Note: the PDK is modified. The flow below ran on ASAP7 with modified .lib files, in which the cells' delays, pin capacitances and power were randomly rescaled. The results are therefore not those of the original ASAP7. The other PDK files (.lef, .gds, wire RC) are unchanged.

File: src/rtl/formula_loader.sv
// formula_loader: assembles a stream of narrow coefficient words into full
// clause records and writes them, one strobe per clause, into clause slots.
// Ports:
//   in_clk, in_reset (sync, active-low)      clock and reset
//   in_start, in_num_clauses                 begin a formula of N clauses
//   in_word, in_word_valid / out_word_ready  coefficient stream handshake
//   out_clause_index, out_clause_coefficients_integer/_boolean,
//   out_write_enable                         clause register write port
//   out_checker_enable                       per-slot "clause loaded" mask
//   out_busy, out_done                       load status
module formula_loader #(
  parameter int unsigned MAXIMUM_BIT_WIDTH_OF_INTEGER_COEFFICIENT    = 4,
  parameter int unsigned MAXIMUM_BIT_WIDTH_OF_BOOLEAN_COEFFICIENT    = 2,
  parameter int unsigned MAXIMUM_BIT_WIDTH_OF_INTEGER_VARIABLE_INDEX = 1,
  parameter int unsigned MAXIMUM_BIT_WIDTH_OF_BOOLEAN_VARIABLE_INDEX = 1,
  parameter int unsigned MAXIMUM_BIT_WIDTH_OF_CLAUSES_INDEX          = 3,
  parameter int unsigned IN_WORD_WIDTH                               = 4,
  localparam int unsigned CI    = MAXIMUM_BIT_WIDTH_OF_CLAUSES_INDEX,
  localparam int unsigned NC    = 2 ** CI,
  localparam int unsigned NI    = 2 ** MAXIMUM_BIT_WIDTH_OF_INTEGER_VARIABLE_INDEX,
  localparam int unsigned NB    = 2 ** MAXIMUM_BIT_WIDTH_OF_BOOLEAN_VARIABLE_INDEX,
  localparam int unsigned INT_W = (NI + 1) * MAXIMUM_BIT_WIDTH_OF_INTEGER_COEFFICIENT,
  localparam int unsigned BOOL_W = NB * MAXIMUM_BIT_WIDTH_OF_BOOLEAN_COEFFICIENT
) (
  input  logic                     in_clk,
  input  logic                     in_reset,
  input  logic                     in_start,
  input  logic [CI:0]              in_num_clauses,
  input  logic [IN_WORD_WIDTH-1:0] in_word,
  input  logic                     in_word_valid,
  output logic                     out_word_ready,
  output logic [CI-1:0]            out_clause_index,
  output logic [INT_W-1:0]         out_clause_coefficients_integer,
  output logic [BOOL_W-1:0]        out_clause_coefficients_boolean,
  output logic                     out_write_enable,
  output logic [NC-1:0]            out_checker_enable,
  output logic                     out_busy,
  output logic                     out_done
);

  localparam int unsigned IW    = IN_WORD_WIDTH;
  localparam int unsigned R     = INT_W + BOOL_W;
  localparam int unsigned WPC   = (R + IW - 1) / IW;
  localparam int unsigned ASM_W = WPC * IW;
  localparam int unsigned WC_W  = (WPC > 1) ? $clog2(WPC) : 1;
  localparam logic [CI:0]   NC_V       = (CI + 1)'(NC);
  localparam logic [WC_W-1:0] LAST_WORD = WC_W'(WPC - 1);

  typedef enum logic [1:0] {IDLE, LOAD, WRITE, DONE} state_t;

  state_t               state_q, state_d;
  logic [CI:0]          n_q, n_d, n_clamp;
  logic [CI-1:0]        clause_cnt_q, clause_cnt_d;
  logic [WC_W-1:0]      word_cnt_q, word_cnt_d;
  logic [ASM_W-1:0]     asm_q, asm_d;
  logic [NC-1:0]        ce_q, ce_d;
  logic [CI-1:0]        idx_q, idx_d;
  logic [INT_W-1:0]     int_q, int_d;
  logic [BOOL_W-1:0]    bool_q, bool_d;
  logic                 ready_q, we_q, busy_q, done_q;

  // Next-state, datapath and counter update
  always_comb begin
    state_d      = state_q;
    n_d          = n_q;
    clause_cnt_d = clause_cnt_q;
    word_cnt_d   = word_cnt_q;
    asm_d        = asm_q;
    ce_d         = ce_q;
    idx_d        = idx_q;
    int_d        = int_q;
    bool_d       = bool_q;
    n_clamp      = (in_num_clauses > NC_V) ? NC_V : in_num_clauses;
    unique case (state_q)
      IDLE, DONE: begin
        if (in_start) begin
          n_d          = n_clamp;
          clause_cnt_d = '0;
          word_cnt_d   = '0;
          asm_d        = '0;
          ce_d         = '0;
          state_d      = (n_clamp == '0) ? DONE : LOAD;
        end
      end
      LOAD: begin
        // ready is high for the whole LOAD state, so valid alone accepts
        if (in_word_valid) begin
          asm_d[int'(word_cnt_q) * IW +: IW] = in_word;
          if (word_cnt_q == LAST_WORD) begin
            // capture the completed clause into the held output registers
            state_d = WRITE;
            idx_d   = clause_cnt_q;
            int_d   = asm_d[INT_W-1:0];
            bool_d  = asm_d[R-1:INT_W];
          end else begin
            word_cnt_d = word_cnt_q + 1'b1;
          end
        end
      end
      WRITE: begin
        ce_d[clause_cnt_q] = 1'b1;
        if ({1'b0, clause_cnt_q} == n_q - 1'b1) begin
          state_d = DONE;
        end else begin
          clause_cnt_d = clause_cnt_q + 1'b1;
          word_cnt_d   = '0;
          state_d      = LOAD;
        end
      end
      default: state_d = IDLE;
    endcase
  end

  // State and output registers; status outputs decode the next state
  always_ff @(posedge in_clk) begin
    if (!in_reset) begin
      state_q      <= IDLE;
      n_q          <= '0;
      clause_cnt_q <= '0;
      word_cnt_q   <= '0;
      asm_q        <= '0;
      ce_q         <= '0;
      idx_q        <= '0;
      int_q        <= '0;
      bool_q       <= '0;
      ready_q      <= 1'b0;
      we_q         <= 1'b0;
      busy_q       <= 1'b0;
      done_q       <= 1'b0;
    end else begin
      state_q      <= state_d;
      n_q          <= n_d;
      clause_cnt_q <= clause_cnt_d;
      word_cnt_q   <= word_cnt_d;
      asm_q        <= asm_d;
      ce_q         <= ce_d;
      idx_q        <= idx_d;
      int_q        <= int_d;
      bool_q       <= bool_d;
      ready_q      <= (state_d == LOAD);
      we_q         <= (state_d == WRITE);
      busy_q       <= (state_d == LOAD) || (state_d == WRITE);
      done_q       <= (state_d == DONE);
    end
  end

  assign out_word_ready                  = ready_q;
  assign out_clause_index                = idx_q;
  assign out_clause_coefficients_integer = int_q;
  assign out_clause_coefficients_boolean = bool_q;
  assign out_write_enable                = we_q;
  assign out_checker_enable              = ce_q;
  assign out_busy                        = busy_q;
  assign out_done                        = done_q;

endmodule

File: config.mk
export PLATFORM = asap7
export DESIGN_NAME = formula_loader
export DESIGN_NICKNAME = d
export VERILOG_FILES = /design/src/rtl/formula_loader.sv
export SDC_FILE = /design/constraint.sdc
export NUM_CORES = 1
export LEC_CHECK = 0
export ABC_CLOCK_PERIOD_IN_PS = 240
export BC_NLDM_LIB_FILES = /design/modified/asap7sc7p5t_AO_RVT_FF_nldm_211120.lib /design/modified/asap7sc7p5t_INVBUF_RVT_FF_nldm_220122.lib /design/modified/asap7sc7p5t_OA_RVT_FF_nldm_211120.lib /design/modified/asap7sc7p5t_SIMPLE_RVT_FF_nldm_211120.lib /design/modified/asap7sc7p5t_SEQ_RVT_FF_nldm_220123.lib
export BUFFER_PORTS_ARGS = -buffer_cell BUFx2_ASAP7_75t_R
export CAP_MARGIN = 15
export CORE_MARGIN = 2.5
export CORE_UTILIZATION = 30
export CORNER = BC
export DETAILED_ROUTE_END_ITERATION = 16
export PLACE_DENSITY_LB_ADDON = 0.25
export SETUP_SLACK_MARGIN = 2.0
export SLEW_MARGIN = 20
export SYNTH_ARGS = -nofsm -noshare
export SYNTH_HDL_FRONTEND = slang
export SYNTH_SLANG_ARGS = --single-unit
File: constraint.sdc
# times in ps, capacitances in fF
create_clock -name in_clk -period 240 [get_ports in_clk]
set_input_delay 24 -clock in_clk [delete_from_list [all_inputs] [get_ports in_clk]]
set_output_delay 24 -clock in_clk [all_outputs]
set_load 5 [all_outputs]
File: asap7_excerpts/config.mk
# Some lines of asap7/config.mk
# A value set with ?= is a default, which the design's own settings replace.
export DONT_USE_CELLS          = *x1p*_ASAP7* *xp*_ASAP7*
export DONT_USE_CELLS          += SDF* ICG*
export MIN_ROUTING_LAYER       ?= M2
export MIN_CLK_ROUTING_LAYER   ?= M4
export MAX_ROUTING_LAYER       ?= M7
File: asap7_excerpts/tech.lef
# Some lines of asap7/lef/asap7_tech_1x_201209.lef
LAYER M2
  TYPE ROUTING ;
  DIRECTION HORIZONTAL ;
  WIDTH 0.018 ;
  PITCH 0.045 0.036 ;
END M2
LAYER M3
  TYPE ROUTING ;
  DIRECTION VERTICAL ;
  PITCH 0.036 ;
  WIDTH 0.018 ;
END M3
LAYER M4
  TYPE ROUTING ;
  DIRECTION HORIZONTAL ;
  PITCH 0.048 ;
  WIDTH 0.024 ;
END M4
LAYER M5
  TYPE ROUTING ;
  DIRECTION VERTICAL ;
  PITCH 0.048 ;
  WIDTH 0.024 ;
END M5
LAYER M6
  TYPE ROUTING ;
  DIRECTION HORIZONTAL ;
  PITCH 0.064 ;
  WIDTH 0.032 ;
END M6
LAYER M7
  TYPE ROUTING ;
  DIRECTION VERTICAL ;
  PITCH 0.064 ;
  WIDTH 0.032 ;
  TYPE ROUTING ;
  DIRECTION VERTICAL ;
END M7
# Some lines of asap7/lef/asap7sc7p5t_28_R_1x_220121a.lef
SITE asap7sc7p5t
  CLASS CORE ;
  SIZE 0.054 BY 0.270 ;
END asap7sc7p5t
File: asap7_excerpts/setRC.tcl
# Some lines of asap7/setRC.tcl
# Resistance in kohm and capacitance in fF, per um of wire. Final timing uses extracted values instead.
set_layer_rc -layer M2 -resistance 4.62311E-02 -capacitance 1.84542E-01
set_layer_rc -layer M3 -resistance 3.63251E-02 -capacitance 1.53955E-01
set_layer_rc -layer M4 -resistance 2.03083E-02 -capacitance 1.89434E-01
set_layer_rc -layer M5 -resistance 1.93005E-02 -capacitance 1.71593E-01
set_layer_rc -layer M6 -resistance 1.18619E-02 -capacitance 1.76146E-01
set_layer_rc -layer M7 -resistance 1.25311E-02 -capacitance 1.47030E-01
set_wire_rc -signal -resistance 3.23151E-02 -capacitance 1.73323E-01
set_wire_rc -clock -resistance 5.13971E-02 -capacitance 1.44549E-01
File: asap7_excerpts/modified/cells.lib
/* Modified .lib (not the original ASAP7 values) */
/* Excerpt of the modified library that the flow read. Cells: for some kinds of gate, the type with
   the most total area after synthesis of run 1. It also covers part of the worst setup path after
   synthesis of run 1. Delay tables are given for some arcs of that path, cut to the rows and
   columns near its slews and loads. The other tables are samples, cut to their first index points.
   Units and nominal conditions, the same in each file, are given once. Other cells, attributes and
   tables are omitted. */
/* /design/modified/asap7sc7p5t_AO_RVT_FF_nldm_211120.lib (modified) */
library (asap7sc7p5t_AO_RVT_FF_nldm_211120) {
  delay_model : table_lookup;
  capacitive_load_unit (1,ff);
  leakage_power_unit : "1pW";
  time_unit : "1ps";
  voltage_unit : "1V";
  nom_voltage : 0.77;
  lu_table_template (delay_template_7x7_x1) {
    variable_1 : input_net_transition;
    variable_2 : total_output_net_capacitance;
  }
  cell (AO32x1_ASAP7_75t_R) {
    area : 0.11664;
    leakage_power () {
      value : 90.7752;
    }
    pin (Y) {
      direction : output;
      function : "(A1 * A2 * A3) + (B1 * B2)";
      max_capacitance : 46.08;
      timing () {
        related_pin : "A1";
        timing_sense : positive_unate;
        timing_type : combinational;
        cell_rise (delay_template_7x7_x1) {
          index_1 ("5, 10, 20");
          index_2 ("0.72, 1.44, 2.88");
          values ( \
            "20.2415, 23.4718, 28.9746", \
            "21.8759, 25.0991, 30.6115", \
            "25.1619, 28.3795, 33.9005" \
          );
        }
      }
    }
    pin (A1) {
      direction : input;
      capacitance : 0.756069;
    }
    pin (A2) {
      direction : input;
      capacitance : 0.638842;
    }
    pin (A3) {
      direction : input;
      capacitance : 0.703729;
    }
    pin (B1) {
      direction : input;
      capacitance : 0.660836;
    }
    pin (B2) {
      direction : input;
      capacitance : 0.602601;
    }
  }
}
/* /design/modified/asap7sc7p5t_INVBUF_RVT_FF_nldm_220122.lib (modified) */
library (asap7sc7p5t_INVBUF_RVT_FF_nldm_211120) {
  lu_table_template (delay_template_7x7_x1) {
    variable_1 : input_net_transition;
    variable_2 : total_output_net_capacitance;
  }
  power_lut_template (power_template_7x7_x1) {
    variable_1 : input_transition_time;
    variable_2 : total_output_net_capacitance;
  }
  cell (BUFx2_ASAP7_75t_R) {
    area : 0.0729;
    leakage_power () {
      value : 89.588;
    }
    pin (Y) {
      direction : output;
      function : "A";
      max_capacitance : 92.16;
    }
    pin (A) {
      direction : input;
      capacitance : 0.55396;
    }
  }
  cell (BUFx3_ASAP7_75t_R) {
    area : 0.08748;
    pin (Y) {
      direction : output;
      function : "A";
      max_capacitance : 92.16;
      timing () {
        related_pin : "A";
        timing_sense : positive_unate;
        timing_type : combinational;
        cell_fall (delay_template_7x7_x1) {
          index_1 ("5, 10, 20, 40");
          index_2 ("5.76, 11.52");
          values ( \
            "21.4527, 27.6897", \
            "23.5435, 29.783", \
            "27.5548, 33.8109", \
            "33.8372, 40.2164" \
          );
        }
      }
    }
    pin (A) {
      direction : input;
      capacitance : 0.665772;
    }
  }
  cell (INVx1_ASAP7_75t_R) {
    area : 0.04374;
    leakage_power () {
      value : 26.093;
    }
    pin (Y) {
      direction : output;
      function : "!A";
      max_capacitance : 46.08;
      internal_power () {
        related_pin : "A";
        rise_power (power_template_7x7_x1) {
          index_1 ("5, 10, 20");
          index_2 ("0.72, 1.44");
          values ( \
            "0.151431, 0.15596", \
            "0.145802, 0.148527", \
            "0.147768, 0.148833" \
          );
        }
      }
    }
    pin (A) {
      direction : input;
      capacitance : 0.74525;
    }
  }
  cell (INVx3_ASAP7_75t_R) {
    area : 0.0729;
    pin (Y) {
      direction : output;
      function : "!A";
      max_capacitance : 92.16;
      timing () {
        related_pin : "A";
        timing_sense : negative_unate;
        timing_type : combinational;
        cell_rise (delay_template_7x7_x1) {
          index_1 ("20, 40, 80");
          index_2 ("2.88, 5.76, 11.52");
          values ( \
            "14.5849, 20.0583, 28.5485", \
            "19.4979, 26.8633, 38.0138", \
            "26.1808, 36.1347, 50.7211" \
          );
        }
      }
    }
    pin (A) {
      direction : input;
      capacitance : 2.1358;
    }
  }
}
/* /design/modified/asap7sc7p5t_OA_RVT_FF_nldm_211120.lib (modified) */
library (asap7sc7p5t_OA_RVT_FF_nldm_211120) {
  lu_table_template (delay_template_7x7_x1) {
    variable_1 : input_net_transition;
    variable_2 : total_output_net_capacitance;
  }
  power_lut_template (power_template_7x7_x1) {
    variable_1 : input_transition_time;
    variable_2 : total_output_net_capacitance;
  }
  cell (OA21x2_ASAP7_75t_R) {
    area : 0.10206;
    leakage_power () {
      value : 170.486;
    }
    pin (Y) {
      direction : output;
      function : "(A1 * B) + (A2 * B)";
      max_capacitance : 92.16;
      timing () {
        related_pin : "A2";
        timing_sense : positive_unate;
        timing_type : combinational;
        cell_rise (delay_template_7x7_x1) {
          index_1 ("10, 20");
          index_2 ("1.44, 2.88, 5.76");
          values ( \
            "15.2652, 17.6011, 21.6179", \
            "17.7733, 20.1031, 24.1218" \
          );
        }
      }
      internal_power () {
        related_pin : "B";
        when : "(!A1 * A2)";
        rise_power (power_template_7x7_x1) {
          index_1 ("5, 10, 20");
          index_2 ("1.44, 2.88");
          values ( \
            "0.258687, 0.270658", \
            "0.251658, 0.262835", \
            "0.245991, 0.253989" \
          );
        }
      }
    }
    pin (A1) {
      direction : input;
      capacitance : 0.618357;
    }
    pin (A2) {
      direction : input;
      capacitance : 0.64849;
    }
    pin (B) {
      direction : input;
      capacitance : 0.636321;
    }
  }
}
/* /design/modified/asap7sc7p5t_SIMPLE_RVT_FF_nldm_211120.lib (modified) */
library (asap7sc7p5t_SIMPLE_RVT_FF_nldm_250407) {
  lu_table_template (delay_template_7x7) {
    variable_1 : input_net_transition;
    variable_2 : total_output_net_capacitance;
  }
  cell (AND2x2_ASAP7_75t_R) {
    area : 0.08748;
    cell_leakage_power : 132.515;
    leakage_power () {
      value : 132.515;
    }
    pin (Y) {
      direction : output;
      function : "(A * B)";
      max_capacitance : 92.16;
      timing () {
        related_pin : "B";
        timing_sense : positive_unate;
        timing_type : combinational;
        cell_rise (delay_template_7x7) {
          index_1 ("20, 40");
          index_2 ("1.44, 2.88");
          values ( \
            "27.4508, 31.1246", \
            "32.634, 36.3821" \
          );
        }
      }
    }
    pin (A) {
      direction : input;
      capacitance : 0.644701;
    }
    pin (B) {
      direction : input;
      capacitance : 0.657793;
    }
  }
  cell (AND3x1_ASAP7_75t_R) {
    area : 0.08748;
    pin (Y) {
      direction : output;
      function : "(A * B * C)";
      max_capacitance : 46.08;
      timing () {
        related_pin : "B";
        timing_sense : positive_unate;
        timing_type : combinational;
        cell_rise (delay_template_7x7) {
          index_1 ("20, 40");
          index_2 ("1.44, 2.88, 5.76");
          values ( \
            "32.6203, 39.1799, 50.9384", \
            "36.6933, 43.4028, 55.4152" \
          );
        }
      }
      timing () {
        related_pin : "C";
        timing_sense : positive_unate;
        timing_type : combinational;
        cell_rise (delay_template_7x7) {
          index_1 ("10, 20, 40, 80");
          index_2 ("2.88, 5.76");
          values ( \
            "36.5426, 48.2902", \
            "38.335, 50.1044", \
            "41.0925, 53.0438", \
            "45.1809, 57.213" \
          );
        }
      }
    }
    pin (A) {
      direction : input;
      capacitance : 0.744787;
    }
    pin (B) {
      direction : input;
      capacitance : 0.69819;
    }
    pin (C) {
      direction : input;
      capacitance : 0.735775;
    }
  }
  cell (NAND2x1_ASAP7_75t_R) {
    area : 0.08748;
    cell_leakage_power : 91.2785;
    leakage_power () {
      value : 91.2785;
    }
    pin (Y) {
      direction : output;
      function : "(!A) + (!B)";
      max_capacitance : 46.08;
      timing () {
        related_pin : "A";
        timing_sense : negative_unate;
        timing_type : combinational;
        cell_rise (delay_template_7x7) {
          index_1 ("5, 10");
          index_2 ("0.72, 1.44");
          values ( \
            "10.8569, 13.6601", \
            "13.1516, 15.9715" \
          );
        }
      }
    }
    pin (A) {
      direction : input;
      capacitance : 1.1653;
    }
    pin (B) {
      direction : input;
      capacitance : 1.16699;
    }
  }
  cell (NOR2x1_ASAP7_75t_R) {
    area : 0.08748;
    cell_leakage_power : 73.3966;
    leakage_power () {
      value : 73.3966;
    }
    pin (Y) {
      direction : output;
      function : "(!A * !B)";
      max_capacitance : 46.08;
      timing () {
        related_pin : "A";
        timing_sense : negative_unate;
        timing_type : combinational;
        cell_rise (delay_template_7x7) {
          index_1 ("5, 10, 20");
          index_2 ("0.72, 1.44, 2.88");
          values ( \
            "5.83477, 7.45926, 10.6366", \
            "6.88282, 8.55916, 11.7524", \
            "8.23304, 10.2317, 13.7799" \
          );
        }
      }
    }
    pin (A) {
      direction : input;
      capacitance : 1.59058;
    }
    pin (B) {
      direction : input;
      capacitance : 1.61212;
    }
  }
  cell (OR4x1_ASAP7_75t_R) {
    area : 0.10206;
    cell_leakage_power : 92.1916;
    leakage_power () {
      value : 92.1916;
    }
    pin (Y) {
      direction : output;
      function : "(A) + (B) + (C) + (D)";
      max_capacitance : 46.08;
      timing () {
        related_pin : "A";
        timing_sense : positive_unate;
        timing_type : combinational;
        cell_rise (delay_template_7x7) {
          index_1 ("5, 10");
          index_2 ("0.72, 1.44");
          values ( \
            "12.9891, 15.671", \
            "14.8451, 17.5302" \
          );
        }
      }
    }
    pin (A) {
      direction : input;
      capacitance : 0.84744;
    }
    pin (B) {
      direction : input;
      capacitance : 0.791602;
    }
    pin (C) {
      direction : input;
      capacitance : 0.789911;
    }
    pin (D) {
      direction : input;
      capacitance : 0.813271;
    }
  }
  cell (XNOR2x2_ASAP7_75t_R) {
    area : 0.16038;
    cell_leakage_power : 145.103;
    leakage_power () {
      value : 145.103;
    }
    pin (Y) {
      direction : output;
      function : "(A * B) + (!A * !B)";
      max_capacitance : 92.16;
      timing () {
        related_pin : "A";
        timing_sense : non_unate;
        timing_type : combinational;
        cell_rise (delay_template_7x7) {
          index_1 ("5, 10");
          index_2 ("1.44, 2.88, 5.76");
          values ( \
            "18.8691, 20.9325, 24.6369", \
            "19.9205, 21.9888, 25.6895" \
          );
        }
      }
    }
    pin (A) {
      direction : input;
      capacitance : 1.53678;
    }
    pin (B) {
      direction : input;
      capacitance : 1.44036;
    }
  }
}
/* /design/modified/asap7sc7p5t_SEQ_RVT_FF_nldm_220123.lib (modified) */
library (asap7sc7p5t_SEQ_RVT_FF_nldm_220123) {
  lu_table_template (delay_template_7x7) {
    variable_1 : input_net_transition;
    variable_2 : total_output_net_capacitance;
  }
  power_lut_template (passive_power_template_7x1) {
    variable_1 : input_transition_time;
  }
  cell (DFFHQNx1_ASAP7_75t_R) {
    area : 0.2916;
    leakage_power () {
      value : 179.331;
    }
    pin (QN) {
      direction : output;
      function : "IQN";
      max_capacitance : 46.08;
      timing () {
        related_pin : "CLK";
        timing_sense : non_unate;
        timing_type : rising_edge;
        cell_fall (delay_template_7x7) {
          index_1 ("5, 10");
          index_2 ("0.72, 1.44");
          values ( \
            "30.9322, 34.3574", \
            "32.3962, 35.8244" \
          );
        }
      }
    }
    pin (CLK) {
      direction : input;
      capacitance : 0.558551;
      internal_power () {
        when : "(!D * !QN)";
        fall_power (passive_power_template_7x1) {
          index_1 ("5, 10, 20");
          values ( \
            "0.722639, 0.716806, 0.711614" \
          );
        }
      }
    }
    pin (D) {
      direction : input;
      capacitance : 0.664844;
    }
    ff (IQN,IQNN) {
      clocked_on : "CLK";
      next_state : "!D";
    }
  }
}
(results with the modified .lib)
=== Use of the excerpt's cells after synthesis of run 1 ===
{| class="wikitable"
|+ Instances and area
! cell type !! count !! area of all instances (um^2)
|-
| DFFHQNx1 || 54 || 15.746
|-
| OA21x2 || 32 || 3.266
|-
| INVx1 || 55 || 2.406
|-
| AND2x2 || 27 || 2.362
|-
| AND3x1 || 17 || 1.487
|-
| OR4x1 || 14 || 1.429
|-
| BUFx2 || 13 || 0.948
|-
| AO32x1 || 8 || 0.933
|-
| NAND2x1 || 10 || 0.875
|-
| NOR2x1 || 5 || 0.437
|-
| XNOR2x2 || 2 || 0.321
|-
| BUFx3 || 3 || 0.262
|-
| INVx3 || 1 || 0.073
|-
| types not in the excerpt (18) || 59 || 6.678
|-
| all cells || 300 || 37.223
|}

=== Slew, load and delay along the worst setup path after synthesis of run 1 ===
OpenSTA, ideal clock, no wires.

* Path type: register to register
* Launch clock arrival: 0.0 ps

{| class="wikitable"
|+ Arcs
! cell type !! timing arc !! edges !! slew at the input (ps) !! load (fF) !! cell delay (ps) !! arrival at the output (ps)
|-
| DFFHQNx1 || CLK to QN || rise to fall || 0.0 || 0.67 || 29.2 || 29.2
|-
| BUFx3 || A to Y || fall to fall || 12.0 || 9.78 || 28.7 || 57.9
|-
| INVx3 || A to Y || fall to rise || 25.0 || 5.89 || 22.0 || 79.9
|-
| AND3x1 || B to Y || rise to rise || 27.2 || 3.53 || 43.4 || 123.2
|-
| AND3x1 || C to Y || rise to rise || 37.3 || 3.29 || 42.4 || 165.7
|-
| AND2x2 || B to Y || rise to rise || 35.5 || 0.65 || 29.4 || 195.1
|-
| OA21x2 || A2 to Y || rise to rise || 10.1 || 0.66 || 14.0 || 209.1
|}

* Arrival time: 209.1 ps
* Required time: 225.6 ps
* Path slack: 16.5 ps

(results with the modified .lib)
==> flow_summary.toml, run 1 <==
[clocking]
numCtsBuffers = 5
postCtsSetupRepairBufs = 0
insertion_delay_ps = 60
clk_pin_slew_ps = 29
htree_levels = 2
cts_resized = 0
clock_path_buffers = 2
cts_tree = "built"
cts.sinks = 54
cts_root_buffer = "BUFx4"

[sta]
tightest_slew_ps = 75.7
rsz0062_at_grt = "false"
drv_slew = 0
hold_violations = 0
setup_violations = 0
fin_crit_ps = 216
max_freq_mhz = 4620
maxSlewHeadroom_pct = 76.3
post-route-period-util_pct = 90.2
setup_tns_ps = 0
fin_worst_skew_ps = 4.57
hold_ws_ps = 3.02

[finish]
fin_util_pct = 36.5
fillers = 609
area_growth_pct = 17.2
antenna-diode-count = 0
nNetsFinal = 363
drive_above_1_share_pct = 47.4
multi_input_area_um2 = 17.3
regArea_um2 = 15.7

[logic_synthesis]
synth-seq-cells = 54
synth_nets = 312
ys_warn_count = 1
syn_area_um2 = 37.2
synthFlopType = "DFFHQNx1"
syn_area_per_cell_um2 = 0.124
ys_seq_area_share_pct = 42.3
async_flop_share_pct = 0
synthCells = 300
yosysUniqueCellTypes = 31

[setup_path]
crit_fanout = 7
critPathKind = "flip-flop to flip-flop"
critPathLaunchType = "flip-flop"
cp.arrival_ps = 266
crit_required_ps = 290
endpoint_kind = "flip-flop"

[placed_design]
gp_congestion = 0.524
dp_hpwl_um = 609
numPortBuffers = 42

[route]
via_per_inst = 6.04
drt-pass1-iter-count = 3
drt-initial-drc-count = 75
route.vias.total = 2610
wl_um = 780
drcViolationCount = 0
antenna_left = 0
drt-wirelength-per-cell_um = 1.81

[global_route]
grt_start_max_net_pins = 28
grt_pass1_vias = 2436
overflow = 0
grt_use_total_pct = 3.64
grt_pass1_wl_mm = 1.24

[power]
power.density_mw_per_mm2 = 14200
clkPwrFrac_pct = 30.0
pwr-share-comb_pct = 14.0
seq_power_share_pct = 56.0
p_int_w = 0.000450
p_switching_w = 0.000171
p_total_w = 0.000621
swShare_pct = 27.6
ir_drop_uv = 5700
leakagePower_nw = 36.6

[worst_hold_path]
hp-class = "input port to flip-flop"

[floorplan]
die_x_um = 16.1
die_h_um = 16.1
core-area_um2 = 120
die_area_um2 = 260
start_util_pct = 31.1
ios = 43
rows = 40

[outcome]
outcome = "completed"

[job]
drv_cap = 0
Yosys cell counts, types with 7 or more instances:
master	number	area [µm²]
NAND2x1	10	0.875
AND2x2	27	2.36
OR3x1	7	0.612
DFFHQNx1	54	15.7
AND3x1	17	1.49
AO32x1	8	0.933
OA211x2	23	2.68
OR4x1	14	1.43
OA21x2	32	3.27
BUFx2	13	0.948
INVx1	55	2.41
area by class of cell:
| cell class | count | area share, % |
|---|---|---|
| inverters | 58 | 6.05 |
| multi-input cells | 170 | 39.8 |
| well taps | 80 | 5.35 |
| flip-flops and latches | 54 | 36.1 |
| clock buffers | 6 | 1.44 |
| repair buffers | 62 | 11.0 |
| clock inverters | 2 | 0.334 |
critical path, cell delays in order (launching register included):
cell      delay [ps]
DFFHQNx1          51
BUFx3             31
XOR2x2            31
OR2x2             29
AND2x2            34
AO32x1            28
flip-flops by register name, indices dropped and copies added (netlist names):
name	cells
state_q	2
word_cnt_q	2
n_q	4
out_clause_coefficients_integer	12
out_clause_index	3
out_busy	1
out_word_ready	1
out_done	1
asm_q	12
out_write_enable	1
out_clause_coefficients_boolean	4
out_checker_enable	8
clause_cnt_q	3
layout by cell type, fill, tap and decap left out, drive strengths merged, types with 2 or more instances in the layout:
| cell | count |
|---|---|
| AND2 | 28 |
| AND3 | 18 |
| AO21 | 5 |
| AO32 | 8 |
| AOI21 | 2 |
| BUF | 68 |
| DFFHQN | 54 |
| INV | 60 |
| NAND2 | 10 |
| NOR2 | 5 |
| OA21 | 32 |
| OA211 | 23 |
| OAI21 | 3 |
| OR2 | 5 |
| OR3 | 8 |
| OR4 | 14 |
| OR5 | 2 |
| XNOR2 | 2 |
| XOR2 | 2 |
repair_timing:
action	4_1_cts	5_1_grt
hold endpoints to repair	6	0
hold buffers	6	0
endpoints found under the setup margin	0	0
final timing paths:
check	cells after the start	slack [ps]	to	startpoint
worst max-delay path	5	24	out_checker_enable[6]	state_q[0]
worst min register to register	1	47	out_checker_enable[3]	out_checker_enable[3]
worst max register to register	5	24	out_checker_enable[6]	state_q[0]
worst min-delay path	3	3	asm_q[11]	in_word[3]
metal layers:
layer | wire, µm | global-route usage (%) | up-vias
M4 | 56 | 1.77 | 27
M7 | 0 | 0 | -
M2 | 323 | 7.58 | 1382
M5 | 18 | 0.773 | 0
M3 | 381 | 7.49 | 98
M6 | 0 | 0 | 0
M1 | - | - | 1103
power groups by stage:
stage / combinational, W / sequential (W) / clock [W]
finish: 0.0000873 / 0.000348 / 0.000186
global route: 0.0000918 / 0.000348 / 0.000199
CTS: 0.0000881 / 0.000348 / 0.000193
detailed placement: 0.0000857 / 0.000361 / 0
global placement: 0.0000852 / 0.000361 / 0
floorplan: 0.0000737 / 0.000358 / 0
stage by stage:
step	std cells	area, µm²	setup slack [ps]
2_1_floorplan	300	37.2	16.5
3_3_place_gp	418	42.4	25.1
3_5_place_dp	418	42.4	23.9
4_1_cts	432	43.6	24.5
5_1_grt	432	43.6	16.4
6_report	432	43.6	23.5
cell families after synthesis:
| kind of cell | share of synthesized area (%) |
|---|---|
| compound gates | 22.1 |
| xor+xnor | 1.72 |
| buf+inv | 11.1 |
| simple gates | 22.8 |
| flops | 42.3 |
Note: power is estimated with default switching activity, not from simulation.
==> run 2, diff against run 1 <==
--- a/config.mk
+++ b/config.mk
@@ -5,7 +5,7 @@
 export SDC_FILE = /design/constraint.sdc
 export NUM_CORES = 1
 export LEC_CHECK = 0
-export ABC_CLOCK_PERIOD_IN_PS = 240
+export ABC_CLOCK_PERIOD_IN_PS = 220
 export BC_NLDM_LIB_FILES = /design/modified/asap7sc7p5t_AO_RVT_FF_nldm_211120.lib /design/modified/asap7sc7p5t_INVBUF_RVT_FF_nldm_220122.lib /design/modified/asap7sc7p5t_OA_RVT_FF_nldm_211120.lib /design/modified/asap7sc7p5t_SIMPLE_RVT_FF_nldm_211120.lib /design/modified/asap7sc7p5t_SEQ_RVT_FF_nldm_220123.lib
 export BUFFER_PORTS_ARGS = -buffer_cell BUFx2_ASAP7_75t_R
 export CAP_MARGIN = 15
==> constraint.sdc (replaced) <==
# times in ps, capacitances in fF
create_clock -name in_clk -period 220 [get_ports in_clk]
set_input_delay 22 -clock in_clk [delete_from_list [all_inputs] [get_ports in_clk]]
set_output_delay 22 -clock in_clk [all_outputs]
set_load 5 [all_outputs]
(results with the modified .lib)
==> run 2 against run 1 <==
Against the previous run: the flow now finishes with violations (negative hold slack); core utilization grew 0.51 points; hold slack worse by 3.2 ps; sequential cell count unchanged; highest routed layer unchanged; maximum frequency is 1.6% higher.
==> flow_summary.toml, run 2 (synthesis results as in run 1) <==
[floorplan]
die_area_um2 = 260
rows = 40
die_x_um = 16.1
die_h_um = 16.1
ios = 43
core-area_um2 = 120
start_util_pct = 31.1

[clocking]
clock_path_buffers = 2
cts_tree = "built"
numCtsBuffers = 5
clk_pin_slew_ps = 32
insertion_delay_ps = 58
htree_levels = 2
cts_root_buffer = "BUFx4"
cts.sinks = 54

[sta]
maxSlewHeadroom_pct = 76.1
hold_ws_ps = -0.176
fin_worst_skew_ps = 3.32
drv_slew = 0
max_freq_mhz = 4700
finalWorstSetupSlack_ps = 7.02
tightest_slew_ps = 76.3
rsz0062_at_grt = "false"
fin_crit_ps = 213
setup_violations = 0
setup_tns_ps = 0
post-route-period-util_pct = 96.8
hold_violations = 1

[power]
ir_drop_uv = 5890
leakagePower_nw = 37.6
power.density_mw_per_mm2 = 15300

[job]
drv_cap = 0

[global_route]
grt_start_max_net_pins = 33
grt_pass1_wl_mm = 1.26
grt_pass1_vias = 2514
overflow = 0
grt_use_total_pct = 3.64

[setup_path]
critPathMaxStageDelay_ps = 50
cp_cell_sequence = "BUFx3, XOR2x2, OR2x2, AND2x2, AO32x1"
endpoint_kind = "flip-flop"
critPathLaunchType = "flip-flop"
crit_fanout = 7
slowest_stage = "DFFHQNx1"
cp.arrival_ps = 262
critPathKind = "flip-flop to flip-flop"
crit_required_ps = 269

[route]
drcViolationCount = 0
wl_m3_um = 383
wl_m2_um = 345
via_per_inst = 5.88
wl_m4_um = 48
antenna_left = 0
wl_um = 792
drt-wirelength-per-cell_um = 1.81
route.vias.total = 2570
drt-initial-drc-count = 47
drt-pass1-iter-count = 3

[placed_design]
dp_hpwl_um = 607
gp_congestion = 0.522
numPortBuffers = 42
place_ws_ps = 9.49
dpl.cell_count = 424

[finish]
fillers = 617
drive_above_1_share_pct = 49.0
final_cell_mix = "INVx1 (55), DFFHQNx1 (53), BUFx2 (48), OA21x2 (32), AND2x2 (27)"
area_growth_pct = 18.8
nNetsFinal = 369
fin_util_pct = 37.0
regArea_um2 = 15.8
antenna-diode-count = 0
final_common_cell = "INVx1"
instances_no_fill = 437
multi_input_area_um2 = 17.4

[outcome]
outcome = "finished with violations"
violations = "negative hold slack"

[worst_hold_path]
hp-class = "input port to flip-flop"
-- run 2: cell types whose count changed in the layout (fill, tap and decap cells not counted), sizes merged --
cell	delta
INV	-1
BUF	+6
-- run 2: path summary, 6_finish.rpt --
check	startpoint	endpoint	slack [ps]	cells after the start
worst max-delay path	state_q[1]	out_checker_enable[4]	7	5
worst min-delay path	in_word[3]	asm_q[11]	-0.2	3
worst max register to register	state_q[1]	out_checker_enable[4]	7	5
worst min register to register	out_checker_enable[3]	out_checker_enable[3]	47	1
-- run 2: what timing repair did --
action                                  CTS  global route
hold buffers                              6             0
resized for setup                         0             1
endpoints found under the setup margin    0             1
endpoints found under the hold margin     5             0
setup buffers                             0             0
-- run 2: layer usage --
metal  share of wire, %  GRT usage (%)  vias to the layer above
M2                   44           7.90                     1360
M4                  6.1           1.58                       26
M5                  1.9          0.727                        0
M7                    0              0                        -
M6                    0              0                        0
M3                   48           7.39                       70
M1                    -              -                     1114
-- run 2: worst max-delay path, delay by kind of cell, from the launching register on --
family | cells | cell delay [ps]
buf+inv | 1 | 33
xor+xnor | 1 | 30
flops | 1 | 50
simple gates | 2 | 62
compound gates | 1 | 27
-- run 2: final cells by class --
type	instances	share of cell area, %
flip-flops and latches	54	35.6
clock buffers	6	1.38
multi-input cells	170	39.3
clock inverters	1	0.198
inverters	58	5.97
repair buffers	68	12.3
well taps	80	5.28
-- run 2: through the flow --
stage	instance area (µm²)	total power (W)
after global placement	43.1	0.000491
after detailed placement	43.1	0.000492
final	44.2	0.000676
after global routing	44.2	0.000696
after CTS	44.2	0.000682
after floorplan	37.3	0.000472
-- run 2: report_power, final --
part	switching, W	total [W]	internal [W]	leakage [nW]
clock	0.000122	0.000197	0.0000757	0.523
combinational	0.0000572	0.000101	0.0000438	26.5
sequential	0.00000493	0.000378	0.000373	10.6
==> run 3, diff against run 2 <==
--- a/config.mk
+++ b/config.mk
@@ -9,8 +9,10 @@
 export BC_NLDM_LIB_FILES = /design/modified/asap7sc7p5t_AO_RVT_FF_nldm_211120.lib /design/modified/asap7sc7p5t_INVBUF_RVT_FF_nldm_220122.lib /design/modified/asap7sc7p5t_OA_RVT_FF_nldm_211120.lib /design/modified/asap7sc7p5t_SIMPLE_RVT_FF_nldm_211120.lib /design/modified/asap7sc7p5t_SEQ_RVT_FF_nldm_220123.lib
 export BUFFER_PORTS_ARGS = -buffer_cell BUFx2_ASAP7_75t_R
 export CAP_MARGIN = 15
+export CELL_PAD_IN_SITES_DETAIL_PLACEMENT = 1
+export CELL_PAD_IN_SITES_GLOBAL_PLACEMENT = 2
 export CORE_MARGIN = 2.5
-export CORE_UTILIZATION = 30
+export CORE_UTILIZATION = 36
 export CORNER = BC
 export DETAILED_ROUTE_END_ITERATION = 16
 export PLACE_DENSITY_LB_ADDON = 0.25
(results with the modified .lib)
==> run 3 against run 2 <==
Against the previous run: the run now ends clean; maximum frequency up 0.38%; sequential power about the same; die area fell by 12%; total power down 4.5%; combinational power about the same; worst setup slack better by 0.82 ps; sequential share of layout area up 0.26 points; clock skew grew 2.4 ps; core utilization grew 7.7 points; register-to-register slack about the same; cell area fell by 0.73%; largest power group unchanged.
==> flow_summary.toml, run 3 (synthesis results as in run 1) <==
[outcome]
outcome = "completed"

[route]
route.vias.total = 2676
wl_m4_um = 53
antenna_left = 0
drt-pass1-iter-count = 4
wl_m3_um = 431
drt-initial-drc-count = 78
drt-wirelength-per-cell_um = 1.93
wl_m2_um = 316
wl_um = 827
via_per_inst = 6.25
drcViolationCount = 0

[global_route]
grt_pass1_wl_mm = 1.32
grt_start_max_net_pins = 23
grt_use_total_pct = 4.42
overflow = 0
grt_pass1_vias = 2673

[setup_path]
slowest_stage = "DFFHQNx1"
critPathLaunchType = "flip-flop"
crit_family = "simple AND/OR/NAND/NOR gates"
cp.buffers_inverters = 1
crit_fanout = 13
crit_path_frequent_cell = "OA21x2"
cp_cell_sequence = "BUFx3, NAND2x1, AND3x1, OA21x2, OA21x2"
crit_required_ps = 268
critPathKind = "flip-flop to flip-flop"
critPathMaxStageDelay_ps = 55
cp.arrival_ps = 260
endpoint_kind = "flip-flop"

[clocking]
insertion_delay_ps = 58
cts_root_buffer = "BUFx2"
clock_path_buffers = 2
clk_pin_slew_ps = 45
htree_levels = 2
cts.sinks = 54
numCtsBuffers = 5
cts_tree = "built"

[finish]
drive_above_1_share_pct = 48.9
area_growth_pct = 17.9
fillers = 666
instances_no_fill = 428
final_area_um2 = 43.9
nNetsFinal = 369
final_common_cell = "INVx1"
final_cell_mix = "INVx1 (55), BUFx2 (54), DFFHQNx1 (53), OA21x2 (32), AND2x2 (26)"
antenna-diode-count = 0

[placed_design]
numPortBuffers = 42
gp_congestion = 0.535
dp_hpwl_um = 637
dpl.cell_count = 415
place_area_um2 = 42.7

[sta]
fin_worst_skew_ps = 5.73
drv_slew = 0
setup_tns_ps = 0
max_freq_mhz = 4710
setup_violations = 0
fin_crit_ps = 212
hold_violations = 0
tightest_slew_ps = 76.3
post-route-period-util_pct = 96.4
rsz0062_at_grt = "false"
maxSlewHeadroom_pct = 76.2

[floorplan]
start_util_pct = 37.9
die_h_um = 15.2
core-area_um2 = 98.2
die_area_um2 = 230
rows = 36
die_x_um = 15.2
ios = 43

[power]
power.density_mw_per_mm2 = 14700
leakagePower_nw = 37.6
ir_drop_uv = 3510

[worst_hold_path]
hp-class = "input port to flip-flop"

[job]
drv_cap = 0
==> run 3: path summary, 6_finish.rpt <==
| path | slack [ps] | from | to | depth (start not counted) |
|---|---|---|---|---|
| max | 8 | word_cnt_q[0] | asm_q[3] | 5 |
| min | 2 | in_word[3] | asm_q[11] | 3 |
| max reg2reg | 8 | word_cnt_q[0] | asm_q[3] | 5 |
| min reg2reg | 47 | out_checker_enable[3] | out_checker_enable[3] | 1 |
==> run 3: repair_timing <==
| item | 4_1_cts | 5_1_grt |
|---|---|---|
| endpoints found under the hold margin | 5 | 1 |
| resized for setup | 2 | 2 |
| setup buffers | 0 | 0 |
| hold buffers | 6 | 1 |
| setup endpoints to repair | 5 | 9 |
==> run 3: metal layers <==
metal | GRT usage [%] | vias up | part of all wire, %
M1 | - | 1113 | -
M2 | 8.58 | 1430 | 38
M3 | 9.71 | 99 | 52
M4 | 1.85 | 34 | 6.4
M5 | 1.13 | 0 | 3.0
M6 | 0 | 0 | 0
M7 | 0 | - | 0
==> run 3: worst register-to-register path, delay by kind of cell, from the launching register on <==
kind	cells	stage delay [ps]
buffers and inverters	1	40
and+or+nand+nor	2	76
DFF	1	55
AOI/OAI and AO/OA	2	34
==> run 3: cell type report <==
type | count | area [µm²] | area share [%]
Multi-Input combinational cell | 170 | 17.4 | 39.7
Timing Repair Buffer | 68 | 5.50 | 12.5
Clock buffer | 6 | 0.481 | 1.10
Inverter | 58 | 2.64 | 6.01
Tap cell | 72 | 2.10 | 4.78
Sequential cell | 54 | 15.8 | 35.9
==> run 3: per-stage QoR <==
step           hold WS, ps  setup WS [ps]  util (%)  total power, W
2_1_floorplan         31.9          0.876         -        0.000472
3_3_place_gp          45.0           9.30      43.6        0.000491
3_5_place_dp          45.0           8.27      43.6        0.000491
4_1_cts              0.872           2.75      44.6        0.000649
5_1_grt              0.173           2.57      44.7        0.000667
6_report              2.18           7.83      44.7        0.000646
==> run 3: power by group <==
part           internal [W]  switching [W]
registers          0.000375     0.00000552
clock network     0.0000463       0.000118
logic             0.0000445      0.0000573
total              0.000465       0.000181
